`src/rtl/spm_driver.sv`:
```
// Host-side driver for the serial-parallel multiplier: loads x in parallel, streams y
// LSB-first with sign/zero extension, and deserializes the serial product into out_p.
module spm_driver #(
  parameter int WIDTH  = 32,
  parameter int PLAT   = 1,
  parameter bit SIGNED = 1'b1
) (
  input  logic                 clk,
  input  logic                 rst,
  input  logic                 in_valid,
  output logic                 in_ready,
  input  logic [WIDTH-1:0]     in_x,
  input  logic [WIDTH-1:0]     in_y,
  output logic [WIDTH-1:0]     spm_x,
  output logic                 spm_y,
  output logic                 spm_clr,
  input  logic                 spm_p,
  output logic                 out_valid,
  input  logic                 out_ready,
  output logic [2*WIDTH-1:0]   out_p
);

  localparam int PW = 2 * WIDTH;
  localparam int CW = $clog2(PW + PLAT + 1);
  localparam logic [CW-1:0] SHIFT_LAST = CW'(PW - 1);
  localparam logic [CW-1:0] DRAIN_LAST = CW'(PW + PLAT - 1);
  localparam logic [CW-1:0] CAP_FIRST  = CW'(PLAT);
  localparam logic [CW-1:0] CNT_ONE    = CW'(1);

  typedef enum logic [2:0] {
    S_IDLE  = 3'd0,
    S_CLEAR = 3'd1,
    S_SHIFT = 3'd2,
    S_DRAIN = 3'd3,
    S_DONE  = 3'd4
  } state_e;

  state_e           state_q, state_d;
  logic [CW-1:0]    cnt_q, cnt_d;
  logic [WIDTH-1:0] sh_q, sh_d;
  logic             fill_q, fill_d;
  logic [WIDTH-1:0] spm_x_q, spm_x_d;
  logic             spm_y_q, spm_y_d;
  logic             spm_clr_q, spm_clr_d;
  logic             in_ready_q, in_ready_d;
  logic             out_valid_q, out_valid_d;
  logic [PW-1:0]    out_p_q, out_p_d;
  logic             cap_s;

  // State, counter and registered-output update
  always_ff @(posedge clk or negedge rst) begin
    if (!rst) begin
      state_q     <= S_IDLE;
      cnt_q       <= '0;
      sh_q        <= '0;
      fill_q      <= 1'b0;
      spm_x_q     <= '0;
      spm_y_q     <= 1'b0;
      spm_clr_q   <= 1'b0;
      in_ready_q  <= 1'b0;
      out_valid_q <= 1'b0;
      out_p_q     <= '0;
    end else begin
      state_q     <= state_d;
      cnt_q       <= cnt_d;
      sh_q        <= sh_d;
      fill_q      <= fill_d;
      spm_x_q     <= spm_x_d;
      spm_y_q     <= spm_y_d;
      spm_clr_q   <= spm_clr_d;
      in_ready_q  <= in_ready_d;
      out_valid_q <= out_valid_d;
      out_p_q     <= out_p_d;
    end
  end

  // Next-state and next-output logic
  always_comb begin
    state_d     = state_q;
    cnt_d       = cnt_q;
    sh_d        = sh_q;
    fill_d      = fill_q;
    spm_x_d     = spm_x_q;
    spm_y_d     = 1'b0;
    spm_clr_d   = 1'b0;
    in_ready_d  = in_ready_q;
    out_valid_d = out_valid_q;
    out_p_d     = out_p_q;
    cap_s       = 1'b0;

    case (state_q)
      S_IDLE: begin
        in_ready_d = 1'b1;
        if (in_valid && in_ready_q) begin
          spm_x_d    = in_x;
          sh_d       = in_y;
          fill_d     = in_y[WIDTH-1] & SIGNED;
          in_ready_d = 1'b0;
          spm_clr_d  = 1'b1;
          state_d    = S_CLEAR;
        end else begin
          state_d = S_IDLE;
        end
      end

      S_CLEAR: begin
        cnt_d   = '0;
        spm_y_d = sh_q[0];
        sh_d    = {fill_q, sh_q[WIDTH-1:1]};
        state_d = S_SHIFT;
      end

      S_SHIFT: begin
        cnt_d = cnt_q + CNT_ONE;
        cap_s = (cnt_q >= CAP_FIRST);
        if (cnt_q == SHIFT_LAST) begin
          // Extension bit keeps flowing while the pipelined tail drains
          state_d     = (PLAT == 0) ? S_DONE : S_DRAIN;
          out_valid_d = (PLAT == 0);
          spm_y_d     = (PLAT == 0) ? 1'b0 : fill_q;
        end else begin
          spm_y_d = sh_q[0];
          sh_d    = {fill_q, sh_q[WIDTH-1:1]};
        end
      end

      S_DRAIN: begin
        cnt_d = cnt_q + CNT_ONE;
        cap_s = 1'b1;
        if (cnt_q == DRAIN_LAST) begin
          state_d     = S_DONE;
          out_valid_d = 1'b1;
        end else begin
          spm_y_d = fill_q;
        end
      end

      S_DONE: begin
        if (out_ready) begin
          out_valid_d = 1'b0;
          in_ready_d  = 1'b1;
          state_d     = S_IDLE;
        end else begin
          state_d = S_DONE;
        end
      end

      default: begin
        state_d     = S_IDLE;
        cnt_d       = '0;
        in_ready_d  = 1'b0;
        out_valid_d = 1'b0;
      end
    endcase

    if (cap_s) begin
      out_p_d = {spm_p, out_p_q[PW-1:1]};
    end else begin
      out_p_d = out_p_q;
    end
  end

  assign in_ready  = in_ready_q;
  assign spm_x     = spm_x_q;
  assign spm_y     = spm_y_q;
  assign spm_clr   = spm_clr_q;
  assign out_valid = out_valid_q;
  assign out_p     = out_p_q;

endmodule

```
`config.mk`:
```
export PLATFORM = asap7
export DESIGN_NAME = spm_driver
export DESIGN_NICKNAME = d
export VERILOG_FILES = /design/src/rtl/spm_driver.sv
export SDC_FILE = /design/constraint.sdc
export NUM_CORES = 1
export LEC_CHECK = 0
export BUFFER_PORTS_ARGS = -buffer_cell BUFx2_ASAP7_75t_R
export CAP_MARGIN = 5
export CORE_MARGIN = 1.2
export CORE_UTILIZATION = 51
export CORNER = BC
export CTS_CLUSTER_DIAMETER = 20
export DETAILED_ROUTE_END_ITERATION = 16
export PLACE_DENSITY = 0.86
export SKIP_CTS_REPAIR_TIMING = 1
export SLEW_MARGIN = 20
export SYNTH_ARGS = -nofsm -noshare
export SYNTH_HDL_FRONTEND = slang
export SYNTH_SLANG_ARGS = --single-unit
```
`constraint.sdc`:
```
# times in ps, capacitances in fF
create_clock -name clk -period 220 [get_ports clk]
set_input_delay 33 -clock clk [delete_from_list [all_inputs] [get_ports clk]]
set_output_delay 33 -clock clk [all_outputs]
set_load 1 [all_outputs]
```
`asap7_excerpts/config.mk`:
```
# Excerpt of asap7/config.mk
# A value set with ?= is a default, which the design's own settings replace.
export DONT_USE_CELLS          = *x1p*_ASAP7* *xp*_ASAP7*
export DONT_USE_CELLS          += SDF* ICG*
export PLACE_DENSITY ?= 0.60
export MIN_ROUTING_LAYER       ?= M2
export MIN_CLK_ROUTING_LAYER   ?= M4
export MAX_ROUTING_LAYER       ?= M7
```
`asap7_excerpts/tech.lef`:
```
# Excerpt of asap7/lef/asap7_tech_1x_201209.lef
LAYER M2
  TYPE ROUTING ;
  DIRECTION HORIZONTAL ;
  WIDTH 0.018 ;
  PITCH 0.045 0.036 ;
END M2
LAYER M3
  TYPE ROUTING ;
  DIRECTION VERTICAL ;
  PITCH 0.036 ;
  WIDTH 0.018 ;
END M3
LAYER M4
  TYPE ROUTING ;
  DIRECTION HORIZONTAL ;
  PITCH 0.048 ;
  WIDTH 0.024 ;
END M4
LAYER M5
  TYPE ROUTING ;
  DIRECTION VERTICAL ;
  PITCH 0.048 ;
  WIDTH 0.024 ;
END M5
LAYER M6
  TYPE ROUTING ;
  DIRECTION HORIZONTAL ;
  PITCH 0.064 ;
  WIDTH 0.032 ;
END M6
LAYER M7
  TYPE ROUTING ;
  DIRECTION VERTICAL ;
  PITCH 0.064 ;
  WIDTH 0.032 ;
  TYPE ROUTING ;
  DIRECTION VERTICAL ;
END M7
# Excerpt of asap7/lef/asap7sc7p5t_28_R_1x_220121a.lef
SITE asap7sc7p5t
  CLASS CORE ;
  SIZE 0.054 BY 0.270 ;
END asap7sc7p5t
```
`asap7_excerpts/setRC.tcl`:
```
# Excerpt of asap7/setRC.tcl
# kohm/um and fF/um, for estimates until the routed wires are extracted.
set_layer_rc -layer M2 -resistance 4.62311E-02 -capacitance 1.84542E-01
set_layer_rc -layer M3 -resistance 3.63251E-02 -capacitance 1.53955E-01
set_layer_rc -layer M4 -resistance 2.03083E-02 -capacitance 1.89434E-01
set_layer_rc -layer M5 -resistance 1.93005E-02 -capacitance 1.71593E-01
set_layer_rc -layer M6 -resistance 1.18619E-02 -capacitance 1.76146E-01
set_layer_rc -layer M7 -resistance 1.25311E-02 -capacitance 1.47030E-01
set_wire_rc -signal -resistance 3.23151E-02 -capacitance 1.73323E-01
set_wire_rc -clock -resistance 5.13971E-02 -capacitance 1.44549E-01
```
`asap7_excerpts/cells.lib`:
```
/* Parts of the Liberty data used for synthesis and timing (excerpt, values as in the source).
   Cells: for some kinds of gate, the type with the most instances after synthesis of run 1. It also
   covers part of the worst setup path after synthesis of run 1. Some of that path's arcs have their
   delay table, with only the index points near the path's slews and loads. Units and nominal
   conditions, the same in each file, are given once. Other cells, attributes and tables are
   omitted. */
/* asap7/lib/NLDM/asap7sc7p5t_AO_RVT_FF_nldm_211120.lib.gz */
library (asap7sc7p5t_AO_RVT_FF_nldm_211120) {
  delay_model : table_lookup;
  capacitive_load_unit (1,ff);
  leakage_power_unit : "1pW";
  time_unit : "1ps";
  voltage_unit : "1V";
  nom_temperature : 0;
  nom_voltage : 0.77;
  operating_conditions (PVT_0P77V_0C) {
    process : 1;
    temperature : 0;
    voltage : 0.77;
  }
  cell (AO21x1_ASAP7_75t_R) {
    area : 0.08748;
    leakage_power () {
      value : 82.0151;
    }
    pin (Y) {
      direction : output;
      function : "(A1 * A2) + (B)";
    }
    pin (A1) {
      direction : input;
      capacitance : 0.620008;
    }
    pin (A2) {
      direction : input;
      capacitance : 0.634173;
    }
    pin (B) {
      direction : input;
      capacitance : 0.634463;
    }
  }
}
/* asap7/lib/NLDM/asap7sc7p5t_INVBUF_RVT_FF_nldm_220122.lib.gz */
library (asap7sc7p5t_INVBUF_RVT_FF_nldm_211120) {
  lu_table_template (delay_template_7x7_x1) {
    variable_1 : input_net_transition;
    variable_2 : total_output_net_capacitance;
  }
  cell (BUFx3_ASAP7_75t_R) {
    area : 0.08748;
    pin (Y) {
      direction : output;
      function : "A";
      timing () {
        related_pin : "A";
        timing_sense : positive_unate;
        timing_type : combinational;
        cell_fall (delay_template_7x7_x1) {
          index_1 ("10, 20, 40");
          index_2 ("1.44, 2.88, 5.76");
          values ( \
            "13.7892, 15.4008, 18.1104", \
            "16.8735, 18.4813, 21.196", \
            "21.4569, 23.1935, 26.0286" \
          );
        }
      }
    }
    pin (A) {
      direction : input;
      capacitance : 0.693513;
    }
  }
  cell (BUFx6f_ASAP7_75t_R) {
    area : 0.1458;
    pin (Y) {
      direction : output;
      function : "A";
      timing () {
        related_pin : "A";
        timing_sense : positive_unate;
        timing_type : combinational;
        cell_rise (delay_template_7x7_x1) {
          index_1 ("20, 40");
          index_2 ("5.76, 11.52");
          values ( \
            "17.0001, 19.9247", \
            "20.5212, 23.5191" \
          );
        }
        cell_fall (delay_template_7x7_x1) {
          index_1 ("10, 20");
          index_2 ("2.88, 5.76, 11.52");
          values ( \
            "13.3651, 14.9841, 17.745", \
            "16.4406, 18.0847, 20.795" \
          );
        }
      }
    }
    pin (A) {
      direction : input;
      capacitance : 1.33316;
    }
  }
  cell (INVx1_ASAP7_75t_R) {
    area : 0.04374;
    leakage_power () {
      value : 32.6162;
    }
    pin (Y) {
      direction : output;
      function : "!A";
    }
    pin (A) {
      direction : input;
      capacitance : 0.683716;
    }
  }
}
/* asap7/lib/NLDM/asap7sc7p5t_OA_RVT_FF_nldm_211120.lib.gz */
library (asap7sc7p5t_OA_RVT_FF_nldm_211120) {
  lu_table_template (delay_template_7x7_x1) {
    variable_1 : input_net_transition;
    variable_2 : total_output_net_capacitance;
  }
  cell (OA21x2_ASAP7_75t_R) {
    area : 0.10206;
    leakage_power () {
      value : 118.393;
    }
    pin (Y) {
      direction : output;
      function : "(A1 * B) + (A2 * B)";
      timing () {
        related_pin : "A1";
        timing_sense : positive_unate;
        timing_type : combinational;
        cell_rise (delay_template_7x7_x1) {
          index_1 ("10, 20, 40");
          index_2 ("1.44, 2.88, 5.76");
          values ( \
            "17.2546, 19.8084, 24.1784", \
            "20.0816, 22.6091, 26.9702", \
            "24.225, 26.8158, 31.2289" \
          );
        }
      }
    }
    pin (A1) {
      direction : input;
      capacitance : 0.618357;
    }
    pin (A2) {
      direction : input;
      capacitance : 0.64849;
    }
    pin (B) {
      direction : input;
      capacitance : 0.636321;
    }
  }
}
/* asap7/lib/NLDM/asap7sc7p5t_SIMPLE_RVT_FF_nldm_211120.lib.gz */
library (asap7sc7p5t_SIMPLE_RVT_FF_nldm_250407) {
  lu_table_template (delay_template_7x7) {
    variable_1 : input_net_transition;
    variable_2 : total_output_net_capacitance;
  }
  cell (NAND2x1_ASAP7_75t_R) {
    area : 0.08748;
    cell_leakage_power : 73.0228;
    leakage_power () {
      value : 73.0228;
    }
    pin (Y) {
      direction : output;
      function : "(!A) + (!B)";
    }
    pin (A) {
      direction : input;
      capacitance : 1.07898;
    }
    pin (B) {
      direction : input;
      capacitance : 1.08055;
    }
  }
  cell (NAND3x2_ASAP7_75t_R) {
    area : 0.2916;
    pin (Y) {
      direction : output;
      function : "(!A) + (!B) + (!C)";
      timing () {
        related_pin : "C";
        timing_sense : negative_unate;
        timing_type : combinational;
        cell_rise (delay_template_7x7) {
          index_1 ("5, 10, 20");
          index_2 ("1.44, 2.88, 5.76, 11.52");
          values ( \
            "11.0168, 13.1208, 17.181, 25.0695", \
            "12.6401, 14.7646, 18.8369, 26.7509", \
            "16.028, 18.1761, 22.2731, 30.2018" \
          );
        }
      }
    }
    pin (A) {
      direction : input;
      capacitance : 2.8911;
    }
    pin (B) {
      direction : input;
      capacitance : 2.82094;
    }
    pin (C) {
      direction : input;
      capacitance : 2.6173;
    }
  }
  cell (OR5x1_ASAP7_75t_R) {
    area : 0.11664;
    pin (Y) {
      direction : output;
      function : "(A) + (B) + (C) + (D) + (E)";
      timing () {
        related_pin : "D";
        timing_sense : positive_unate;
        timing_type : combinational;
        cell_fall (delay_template_7x7) {
          index_1 ("5, 10, 20");
          index_2 ("0.72, 1.44, 2.88");
          values ( \
            "31.0154, 34.1902, 39.3472", \
            "31.9488, 35.1254, 40.2692", \
            "33.6021, 36.7786, 41.9195" \
          );
        }
      }
    }
    pin (A) {
      direction : input;
      capacitance : 0.56734;
    }
    pin (B) {
      direction : input;
      capacitance : 0.522478;
    }
    pin (C) {
      direction : input;
      capacitance : 0.520474;
    }
    pin (D) {
      direction : input;
      capacitance : 0.52088;
    }
    pin (E) {
      direction : input;
      capacitance : 0.561649;
    }
  }
}
/* asap7/lib/NLDM/asap7sc7p5t_SEQ_RVT_FF_nldm_220123.lib */
library (asap7sc7p5t_SEQ_RVT_FF_nldm_220123) {
  lu_table_template (delay_template_7x7) {
    variable_1 : input_net_transition;
    variable_2 : total_output_net_capacitance;
  }
  cell (DFFASRHQNx1_ASAP7_75t_R) {
    area : 0.37908;
    leakage_power () {
      value : 190.671;
    }
    pin (QN) {
      direction : output;
      function : "IQN";
      timing () {
        related_pin : "CLK";
        timing_sense : non_unate;
        timing_type : rising_edge;
        cell_fall (delay_template_7x7) {
          index_1 ("5, 10");
          index_2 ("0.72, 1.44");
          values ( \
            "36.5224, 40.4407", \
            "38.0546, 41.9779" \
          );
        }
      }
    }
    pin (CLK) {
      direction : input;
      capacitance : 0.503152;
    }
    pin (D) {
      direction : input;
      capacitance : 0.623429;
    }
    pin (RESETN) {
      direction : input;
      capacitance : 0.802909;
    }
    pin (SETN) {
      direction : input;
      capacitance : 1.16446;
    }
    ff (IQN,IQNN) {
      clear : "!SETN";
      clocked_on : "CLK";
      next_state : "!D";
      preset : "!RESETN";
    }
  }
}
```
## Yosys cells after proc, flatten, opt, wreduce, memory -nomap -nowiden

Cells that the tools add are included.

- $add $sub $neg: 1
- $mul: 0
- Divide/modulo/power cells: 0
- Magnitude comparators: 1
- Eq/ne operators: 11
- Shift-type cells: 0
- Muxes and demuxes: 22
- Bitwise gates (word level): 2
- Reduce and logical (&&, ||, !) cells: 12

Operators by type and width:

| cell | count |
|---|---|
| 32-bit case mux with 3 select lines | 1 |
| 32-bit 2-to-1 mux | 2 |
| 3-bit case mux with 5 select lines | 1 |
| 7-bit case mux with 2 select lines | 1 |
| 1-bit 2-to-1 mux | 10 |
| 2-bit inequality test, second input constant | 5 |
| 3-bit 2-to-1 mux | 3 |
| 7-bit by 1-bit adder with 7-bit output, second input constant | 1 |
| 7-bit by 6-bit == test with 1-bit output, second input constant | 1 |
| 7-bit == test, second input constant | 1 |
| 7-bit by 1-bit greater-or-equal comparator with 1-bit output, second input constant | 1 |
| 3-bit by 2-bit == test with 1-bit output, second input constant | 2 |
| 1-bit case mux with 3 select lines | 2 |
| 2-bit AND reduction | 3 |
| 2-bit OR reduction | 3 |
| 1-bit case mux with 4 select lines | 1 |
| 4-bit AND reduction | 1 |
| 3-bit by 1-bit == test with 1-bit output, second input constant | 1 |
| 3-bit == test, second input constant | 1 |
| 3-bit zero test | 1 |
| 3-bit AND reduction | 1 |
| 3-bit nonzero test | 1 |
| 3-bit OR reduction | 1 |
| 1-bit inverter | 2 |
| other kinds (2) | 2 |

- Register bits: 143
- Latch bits: 0
- Memory bits (writable): 0
- Memory bits (read-only): 0
- Bits of input ports: 69
- Output and inout port bits: 100
- Word-level logic and storage cells: 59
- Memories: 0

## Logic depth before layout (Yosys ltp)

Gate-level depths: netlist of run 1.

- Word-level depth: 4
- Gate-level depth with buffers: 8
- Mapped depth without buffers: 4

## Worst setup path after synthesis of run 1

Ideal clock, no wire load.

- Path type: reg2reg
- Start: reg cnt_q[1]
- End: reg sh_q[10]
- Setup time: 14.6 ps
- Arrival time: 210.5 ps
- Data required time: 205.4 ps
- Slack: -5.1 ps
- Cell stages (with the launch flop): 9
- Buffers on the path: 4
- Clock period less this slack: 225.1 ps
- Cells stage by stage: DFFASRHQNx1 BUFx4f OR5x1 BUFx3 OR5x1 BUFx6f NAND3x2 BUFx6f OA21x2

- Longest elaborated chain between the ends: 3

RTL lines:

| what | RTL line | text |
|---|---|---|
| start, declared | 39 | `logic [CW-1:0] cnt_q, cnt_d;` |
| start signal, assigned | 65 | `cnt_q <= cnt_d;` |
| 7-bit by 6-bit == test with 1-bit output | 116 | `if (cnt_q == SHIFT_LAST) begin` |
| 2-bit inequality test (no line) | - |  |
| 3-bit AND reduction (no line) | - |  |
| end signal, assigned | 55 | `sh_q <= '0;` |
| end signal, assigned | 66 | `sh_q <= sh_d;` |
| end, declared | 40 | `logic [WIDTH-1:0] sh_q, sh_d;` |

Every way passes these cells.
A chain may end at the register's enable or synchronous reset.

## Worst setup path after layout of run 1

- Start: reg cnt_q[0]
- End: reg out_p_q[62] (netlist: out_p[62])

- Longest elaborated chain between the ends: 2

RTL lines:

| what | RTL line | text |
|---|---|---|
| 7-bit by 1-bit greater-or-equal comparator with 1-bit output | 115 | `cap_s = (cnt_q >= CAP_FIRST);` |
| 1-bit case mux with 2 select lines | 91 | `case (state_q)` |
| end signal, assigned | 73 | `out_p_q <= out_p_d;` |
| end, declared | 47 | `logic [PW-1:0] out_p_q, out_p_d;` |

Every way passes these cells.

## Use of the excerpt's cells after synthesis of run 1

Instances and area:

| cell | count | total area (sq um) |
|---|---|---|
| DFFASRHQNx1 | 143 | 54.208 |
| INVx1 | 140 | 6.124 |
| OA21x2 | 102 | 10.410 |
| AO21x1 | 71 | 6.211 |
| NAND2x1 | 69 | 6.036 |
| BUFx6f | 4 | 0.583 |
| OR5x1 | 3 | 0.350 |
| BUFx3 | 2 | 0.175 |
| NAND3x2 | 1 | 0.292 |
| types not in the excerpt (20) | 181 | 20.995 |
| total | 716 | 105.384 |

## Slew, load and delay along the worst setup path after synthesis of run 1

Ideal clock, no wire load.

- Path type: reg2reg
- Launch clock arrival: 0.0 ps

Arc by arc:

| cell | pins | edge in and out | input transition (ps) | output load (fF) | arc delay (ps) |
|---|---|---|---|---|---|
| DFFASRHQNx1 | CLK -> QN | rise -> fall | 0.0 | 1.09 | 37.0 |
| BUFx4f | A -> Y | fall -> fall | 16.8 | 5.41 | 18.5 |
| OR5x1 | D -> Y | fall -> fall | 10.3 | 0.69 | 31.9 |
| BUFx3 | A -> Y | fall -> fall | 11.4 | 5.41 | 18.2 |
| OR5x1 | D -> Y | fall -> fall | 12.2 | 1.33 | 35.0 |
| BUFx6f | A -> Y | fall -> fall | 14.9 | 8.08 | 17.6 |
| NAND3x2 | C -> Y | fall -> rise | 10.4 | 5.22 | 18.2 |
| BUFx6f | A -> Y | rise -> rise | 26.2 | 6.10 | 18.3 |
| OA21x2 | A1 -> Y | rise -> rise | 10.0 | 0.62 | 15.8 |

- Arrival time: 210.5 ps
- Data required time: 205.4 ps
- Slack: -5.1 ps

==> results of run 1 <==
==> layer usage <==
metal / vias to the layer above / track usage, % / wire length, um
M1: 2978 / - / -
M2: 4256 / 20.2 / 756
M3: 574 / 16.5 / 1080
M4: 99 / 3.24 / 253
M5: 0 / 3.22 / 93
M6: 0 / 0 / 0
M7: - / 0 / 0
==> power breakdown <==
| part | internal [uW] | total [uW] | switching [uW] |
|---|---|---|---|
| Combinational | 1620 | 3060 | 1440 |
| Clock | 568 | 977 | 409 |
| Sequential | 1690 | 1970 | 280 |
| Total | 3880 | 6010 | 2130 |
==> flip-flops by register name (all words and copies together), names as in the netlist <==
register / flops
spm_y: 1
out_p: 64
fill_q: 1
in_ready: 1
state_q: 3
sh_q: 32
cnt_q: 7
spm_clr: 1
out_valid: 1
spm_x: 32
==> area by class of cell <==
class,count,share of cell area [%]
flip-flops and latches,143,38.8
multi-input cells,379,29.1
repair buffers,309,17.2
tie cells,143,4.48
inverters,140,4.39
clock buffers,21,3.04
well taps,104,2.17
clock inverters,10,0.794
==> cells by family after synthesis <==
kind of cell | count (synthesis)
flops | 143
buf+inv | 193
xor+xnor | 1
compound gates | 223
other cells | 1
simple gates | 155
==> path summary, 6_finish.rpt <==
check / from / endpoint / slack [ps]
max reg2reg: cnt_q[0] / out_p[62] / 6
min reg2reg: fill_q / fill_q / 40
max: cnt_q[0] / out_p[62] / 6
min in group asynchronous: rst / out_p[63] / 8
max in group asynchronous: rst / out_p[12] / 125
min: in_x[4] / spm_x[4] / 4
==> tightest hold or removal path, stage by stage <==
cell and delay [ps]:
BUFx2 11, BUFx2 12, INVx1 5, NAND2x1 6, OA21x2 11
==> through the flow <==
step	setup slack, ps	instances	power (uW)	utilization, %
2_1_floorplan	2.18	858	4390	-
3_3_place_gp	18.7	1116	4960	63.1
3_5_place_dp	17.6	1116	5000	63.1
4_1_cts	14.5	1147	5980	65.8
5_1_grt	1.96	1249	6220	69.5
6_report	6.12	1249	6010	69.5
==> cells in the final DEF, fill, tap and decap left out, types with 24 or more instances in the layout <==
cell / Yosys / routed
AND3x1: 33 / 33
INVx1: 140 / 140
DFFASRHQNx1: 143 / 143
BUFx3: 2 / 24
NAND2x1: 69 / 69
NOR2x1: 34 / 34
AO21x1: 71 / 71
TIEHIx1: 1 / 143
OA21x2: 102 / 102
AO31x2: 32 / 32
BUFx2: 42 / 269
==> results.cfg, run 1 <==
[worst_setup_path]
reg2reg_depth = 7
worstPathRequired_ps = 266
cp_num_buf_inv = 3
crit_top_cell = BUFx3
cp_max_fo = 36
cp.depth = 7
crit_chain = BUFx3 -> AND4x1 -> AOI211x1 -> BUFx3 -> BUFx6f -> NAND2x1 -> OA21x2
max_stage_delay_ps = 43
crit_arrival_ps = 260
critPathKind = reg -> reg
cp_slowest_cell = DFFASRHQNx1
crit_path_end_kind = flip-flop
cpLargestDelayFamily = buffers and inverters
cp-start-kind = flip-flop

[yosys]
synthArstFlopShare_pct = 100
avgSynthCellArea_um2 = 0.147
synth.distinct_cells = 29
syn_inst = 716
synth_top_area_cell = DFFASRHQNx1
yosys_register_bits = 143
synth_top_area_share_pct = 51.4
synth-simple-area-share_pct = 13.3
synthFlopType = DFFASRHQNx1
yosysSeqAreaShare_pct = 51.4
synth_comb_area_leader = compound AO/OA/AOI/OAI gates
synthTopCellsByArea = DFFASRHQNx1 (51%), OA21x2 (9.9%), AO31x2 (7.1%)
yosysMostFrequentCell = DFFASRHQNx1
synth-adder-area-share_pct = 0
synthTopCellsByCount = DFFASRHQNx1 (143), INVx1 (140), OA21x2 (102)
synth_area_um2 = 105
ys_warn_count = 1
synth-compound-area-share_pct = 25.1
synth_xor_area_share_pct = 0.152

[floorplanning]
die_h_um = 16.8
die_width_um = 16.8
initial_core_util_pct = 52.5
core.rowCount = 52
die_area_um2 = 281
core_um2 = 201
io_pins = 169

[clock_network]
clk_pin_slew_ps = 12
cts.path.max_buffers = 2
clock_latency_ps = 62
cts_made_buffers = 17
htreeDepth = 4
clockRootBuffer = BUFx4
cts_tree = built
clkSinkCount = 143

[run_status]
outcome = finished clean

[route]
drc = 0
drt_iter0_drc = 157
routed_via_density = 6.33
dr.pass1.iters = 4
finalWirelength_um = 2180
ant_nets = 0
post_drt_wl_per_cell_um = 1.75
routed-via-count = 7907

[hold_path]
hold_path.class = in -> reg
min_path_cells = 5

[timing]
tightest_slew_ps = 134
setup-tns-final_ps = 0
rsz0062_at_grt = false
holdWs_ps = 3.72
fmaxAchievable_ghz = 4.68
finalCriticalPeriod_ps = 214
final_hold_viol_count = 0
setup_viol = 0
skew_ps = 4.91
period_share_pct = 97.2
finalMaxSlewViolations = 0
slew_headroom_pct = 58.1

[final_layout]
fillers = 902
final_layout_size_suffix_gt1_share_pct = 42.3
final-seq-area_um2 = 54.2
area_growth_pct = 32.5
nets = 1202
multi_input_area_um2 = 40.6
final_area_um2 = 140
antenna-diode-count = 0

[global_route]
grt_pass1_vias = 6772
grt_pass1_wl_um = 3230
overflow = 0
grt_max_degree = 49
track_usage_pct = 8.73

[placed_design]
port_buffers = 168
placed_area_um2 = 127
gp_congestion = 0.571
dp_hpwl_um = 1500

[pwr]
leakagePower_uw = 0.0743
ir_worst_vdd_uv = 11900
power_density_nw_per_um2 = 43100

[run]
drv_cap = 0
(Power assumes the default switching activity.)
==> inputs of run 2 (changes only) <==
--- a/config.mk
+++ b/config.mk
@@ -5,7 +5,7 @@
 export SDC_FILE = /design/constraint.sdc
 export NUM_CORES = 1
 export LEC_CHECK = 0
-export BUFFER_PORTS_ARGS = -buffer_cell BUFx2_ASAP7_75t_R
+export BUFFER_PORTS_ARGS = -buffer_cell BUFx4_ASAP7_75t_R
 export CAP_MARGIN = 5
 export CORE_MARGIN = 1.2
 export CORE_UTILIZATION = 51
==> results.cfg, run 2 (synthesis results as in run 1) <==
[global_route]
use_m3_pct = 17.4
track_usage_pct = 8.96
grt_pass1_wl_um = 3310
use_m4_pct = 3.83
overflow = 0
grt_pass1_vias = 6878
busiest_layer = M2
use_m2_pct = 20.2
grt_max_degree = 46

[final_layout]
final_area_um2 = 142
nets = 1167
area_growth_pct = 34.6
final_util_pct = 70.6
final_cell_mix = BUFx4 (169), DFFASRHQNx1 (143), TIEHIx1 (143), INVx1 (140), OA21x2 (102)
final_layout_size_suffix_gt1_share_pct = 40.5
antenna-diode-count = 0
final_common_cell = BUFx4
largest_register_ffs = 64

[route]
dr.pass1.iters = 3
ant_nets = 0
post_drt_wl_per_cell_um = 1.80
drt_iter0_drc = 155
finalWirelength_um = 2190
drc = 0
routed-via-count = 7732
routed_via_density = 6.37

[hold_path]
hp-start = in_y[11]
whs_endpoint = sh_q[11]
min_path_cells = 3
hold_path.class = in -> reg

[timing]
holdWs_ps = 2.73
period_share_pct = 98.1
setup-tns-final_ps = 0
skew_ps = 3.07
rsz0062_at_grt = false
fmaxAchievable_ghz = 4.63
final_hold_viol_count = 0
setup_viol = 0
slew_headroom_pct = 67.8
tightest_slew_ps = 103
finalMaxSlewViolations = 0
finalCriticalPeriod_ps = 216

[floorplanning]
die_h_um = 16.8
io_pins = 169
initial_core_util_pct = 52.5
die_width_um = 16.8
core.rowCount = 52
core_um2 = 201
die_area_um2 = 281

[placed_design]
gp_congestion = 0.568
port_buffers = 168
placed_area_um2 = 131
dp_hpwl_um = 1530

[worst_setup_path]
cp_max_fo = 13
reg2reg_depth = 5
cp-start-kind = flip-flop
critPathKind = reg -> reg
r2r-end = sh_q[12]
r2r_slack_ps = 4
worstPathRequired_ps = 268
r2r_start = cnt_q[4]
crit_arrival_ps = 263
crit_path_end_kind = flip-flop

[clock_network]
cts_made_buffers = 17
cts_tree = built
cts.path.max_buffers = 2
clk_pin_slew_ps = 13
clockRootBuffer = BUFx4
htreeDepth = 4
clock_latency_ps = 61
clkSinkCount = 143

[pwr]
switching_share_pct = 34.2
p_switching_uw = 2130
pwr-share-comb_pct = 52.5
pwr-share-clk_pct = 15.8
ir_worst_vdd_uv = 12000
power_density_nw_per_um2 = 44000
leakagePower_uw = 0.0802
power_frac_seq_pct = 31.6
internal_power_uw = 4100

[run_status]
outcome = finished clean

[run]
drv_cap = 0
run 2: cell count changes in the layout (fill, tap and decap cells not counted), sizes merged:
cell,change
BUF,-35
run 2: layout make-up:
type	count	area [um^2]
tie	143	6.25
clock inverter	10	1.09
sequential	143	54.2
tap	104	3.03
fill	944	59.1
inverter	140	6.12
clock buffer	21	4.30
multi-input combinational	379	40.6
timing repair buffer	274	26.2
run 2: worst max path at each step:
stage	from	endpoint	slack, ps
global placement	cnt_q[4]	sh_q[5]	11
CTS	cnt_q[4]	sh_q[3]	6
global route	cnt_q[4]	sh_q[12]	0.6
finish	cnt_q[4]	sh_q[12]	4
detailed placement	cnt_q[4]	sh_q[7]	10
floorplan	cnt_q[1]	sh_q[10]	2
run 2: through the flow:
step	total power [uW]	worst slack (ps)	instances
after floorplan	4390	2.18	858
after global placement	5170	11.0	1111
after detailed placement	5210	9.69	1111
after CTS	6200	6.36	1142
after global routing	6440	0.608	1214
final	6240	4.24	1214
run 2: critical path: stages, from the launching register on:
cell and delay [ps]:
DFFASRHQNx1 51, OR5x1 37, OR5x1 40, NAND3x2 29, BUFx6f 21, OA21x2 19
run 2: power by group through the flow:
stage | Sequential [uW] | Clock [uW] | Combinational, uW
final | 1970 | 987 | 3280
after global routing | 2000 | 1030 | 3420
after CTS | 1970 | 997 | 3230
after detailed placement | 1990 | 0 | 3230
after global placement | 1980 | 0 | 3190
after floorplan | 1960 | 0 | 2420
run 2: metal layers:
metal,vias up,wire length [um]
M6,0,0
M3,512,1090
M5,0,91
M1,2908,-
M7,-,0
M4,104,236
M2,4208,768
==> inputs of run 3 (changes only) <==
--- a/config.mk
+++ b/config.mk
@@ -7,12 +7,14 @@
 export LEC_CHECK = 0
 export BUFFER_PORTS_ARGS = -buffer_cell BUFx4_ASAP7_75t_R
 export CAP_MARGIN = 5
+export CELL_PAD_IN_SITES_DETAIL_PLACEMENT = 0
+export CELL_PAD_IN_SITES_GLOBAL_PLACEMENT = 2
 export CORE_MARGIN = 1.2
-export CORE_UTILIZATION = 51
+export CORE_UTILIZATION = 33
 export CORNER = BC
 export CTS_CLUSTER_DIAMETER = 20
 export DETAILED_ROUTE_END_ITERATION = 16
-export PLACE_DENSITY = 0.86
+export PLACE_DENSITY = 0.84
 export SKIP_CTS_REPAIR_TIMING = 1
 export SLEW_MARGIN = 20
 export SYNTH_ARGS = -nofsm -noshare
==> results.cfg, run 3 (synthesis results as in run 1) <==
[global_route]
grt_max_degree = 47
track_usage_pct = 6.77
grt_pass1_vias = 6881
grt_pass1_wl_um = 3560
overflow = 0

[timing]
setup_viol = 0
final_hold_viol_count = 0
slew_headroom_pct = 58.8
skew_ps = 4.16
finalMaxSlewViolations = 0
rsz0062_at_grt = false
tightest_slew_ps = 132
setup-tns-final_ps = 0
finalCriticalPeriod_ps = 215
fmaxAchievable_ghz = 4.66
period_share_pct = 97.5

[floorplanning]
core.rowCount = 65
core_um2 = 313
die_width_um = 20.3
initial_core_util_pct = 33.7
io_pins = 169
die_area_um2 = 411
die_h_um = 20.3

[route]
dr.pass1.iters = 2
drc = 0
routed_via_density = 6.06
finalWirelength_um = 2300
post_drt_wl_per_cell_um = 1.83
ant_nets = 0
drt_iter0_drc = 178
routed-via-count = 7612

[pwr]
power_density_nw_per_um2 = 42900
ir_worst_vdd_uv = 8560
leakagePower_uw = 0.0806

[clock_network]
cts_tree = built
clkSinkCount = 143
htreeDepth = 4
cts_made_buffers = 17
clk_pin_slew_ps = 13
clockRootBuffer = BUFx4
cts.path.max_buffers = 2
clock_latency_ps = 63

[worst_setup_path]
cp-start-kind = flip-flop
worstPathRequired_ps = 268
crit_arrival_ps = 262
critPathKind = reg -> reg
cp_max_fo = 24
crit_path_end_kind = flip-flop

[final_layout]
final_layout_size_suffix_gt1_share_pct = 41.3
largest_register_ffs = 64
final_cell_mix = BUFx4 (169), DFFASRHQNx1 (143), TIEHIx1 (143), INVx1 (140), OA21x2 (102)
final_common_cell = BUFx4
nets = 1183
area_growth_pct = 36.0
antenna-diode-count = 0
instances_no_fill = 1257
final_area_um2 = 143

[hold_path]
hold_path.class = in -> async

[placed_design]
port_buffers = 168
gp_congestion = 0.520
place_inst = 1143
dp_hpwl_um = 1610
placed_area_um2 = 133

[run]
drv_cap = 0

[run_status]
outcome = finished clean
==> run 3: cell types whose count changed in the layout (fill, tap and decap cells not counted) <==
cell,before,now
BUFx2,70,85
INVx4,2,7
BUFx12,4,1
BUFx3,22,25
INVx3,4,1
BUFx6f,14,15
CKINVDCx5p33,1,0
==> run 3: final cells by class <==
class                      count  area, um^2
clock buffer                  21        3.82
clock inverter                11       0.991
fill                        1630         169
inverter                     140        6.12
multi-input combinational    379        40.6
sequential                   143        54.2
tap                          130        3.79
tie                          143        6.25
timing repair buffer         290        27.5
==> run 3: worst paths after layout <==
check,depth (start not counted),end,from,slack (ps)
min in group clk,3,sh_q[6],in_y[6],3
min,2,cnt_q[6],rst,2
max reg2reg,5,sh_q[12],cnt_q[4],5
max,5,sh_q[12],cnt_q[4],5
max in group asynchronous,3,spm_x[30],rst,143
min reg2reg,1,fill_q,fill_q,39
==> run 3: through the flow <==
| step | utilization (%) | hold slack [ps] | total power [uW] | worst slack [ps] |
|---|---|---|---|---|
| floorplan | - | 16.1 | 4390 | 2.18 |
| global placement | 42.4 | 38.0 | 5210 | 15.9 |
| detailed placement | 42.4 | 38.9 | 5230 | 12.3 |
| CTS | 43.9 | -25.2 | 6170 | 8.26 |
| global route | 45.8 | 0.119 | 6400 | 1.67 |
| finish | 45.8 | 1.77 | 6150 | 5.46 |
==> run 3: where the power goes <==
part	switching (uW)	internal, uW	total (uW)
clock	427	507	934
sequential	279	1690	1970
combinational	1420	1830	3240
==> run 3: per-layer routing <==
layer / up-vias / wire (um) / track usage (%)
M3: 392 / 1070 / 12.6
M6: 0 / 0 / 0
M4: 82 / 204 / 2.97
M7: - / 0 / 0
M2: 4197 / 947 / 15.9
M1: 2941 / - / -
M5: 0 / 82 / 1.92
==> run 3: critical path, cell delays in order (launching register included) <==
cell         delay, ps
DFFASRHQNx1         51
OR5x1               37
OR5x1               44
NAND3x2             20
BUFx6f              21
OA21x2              21
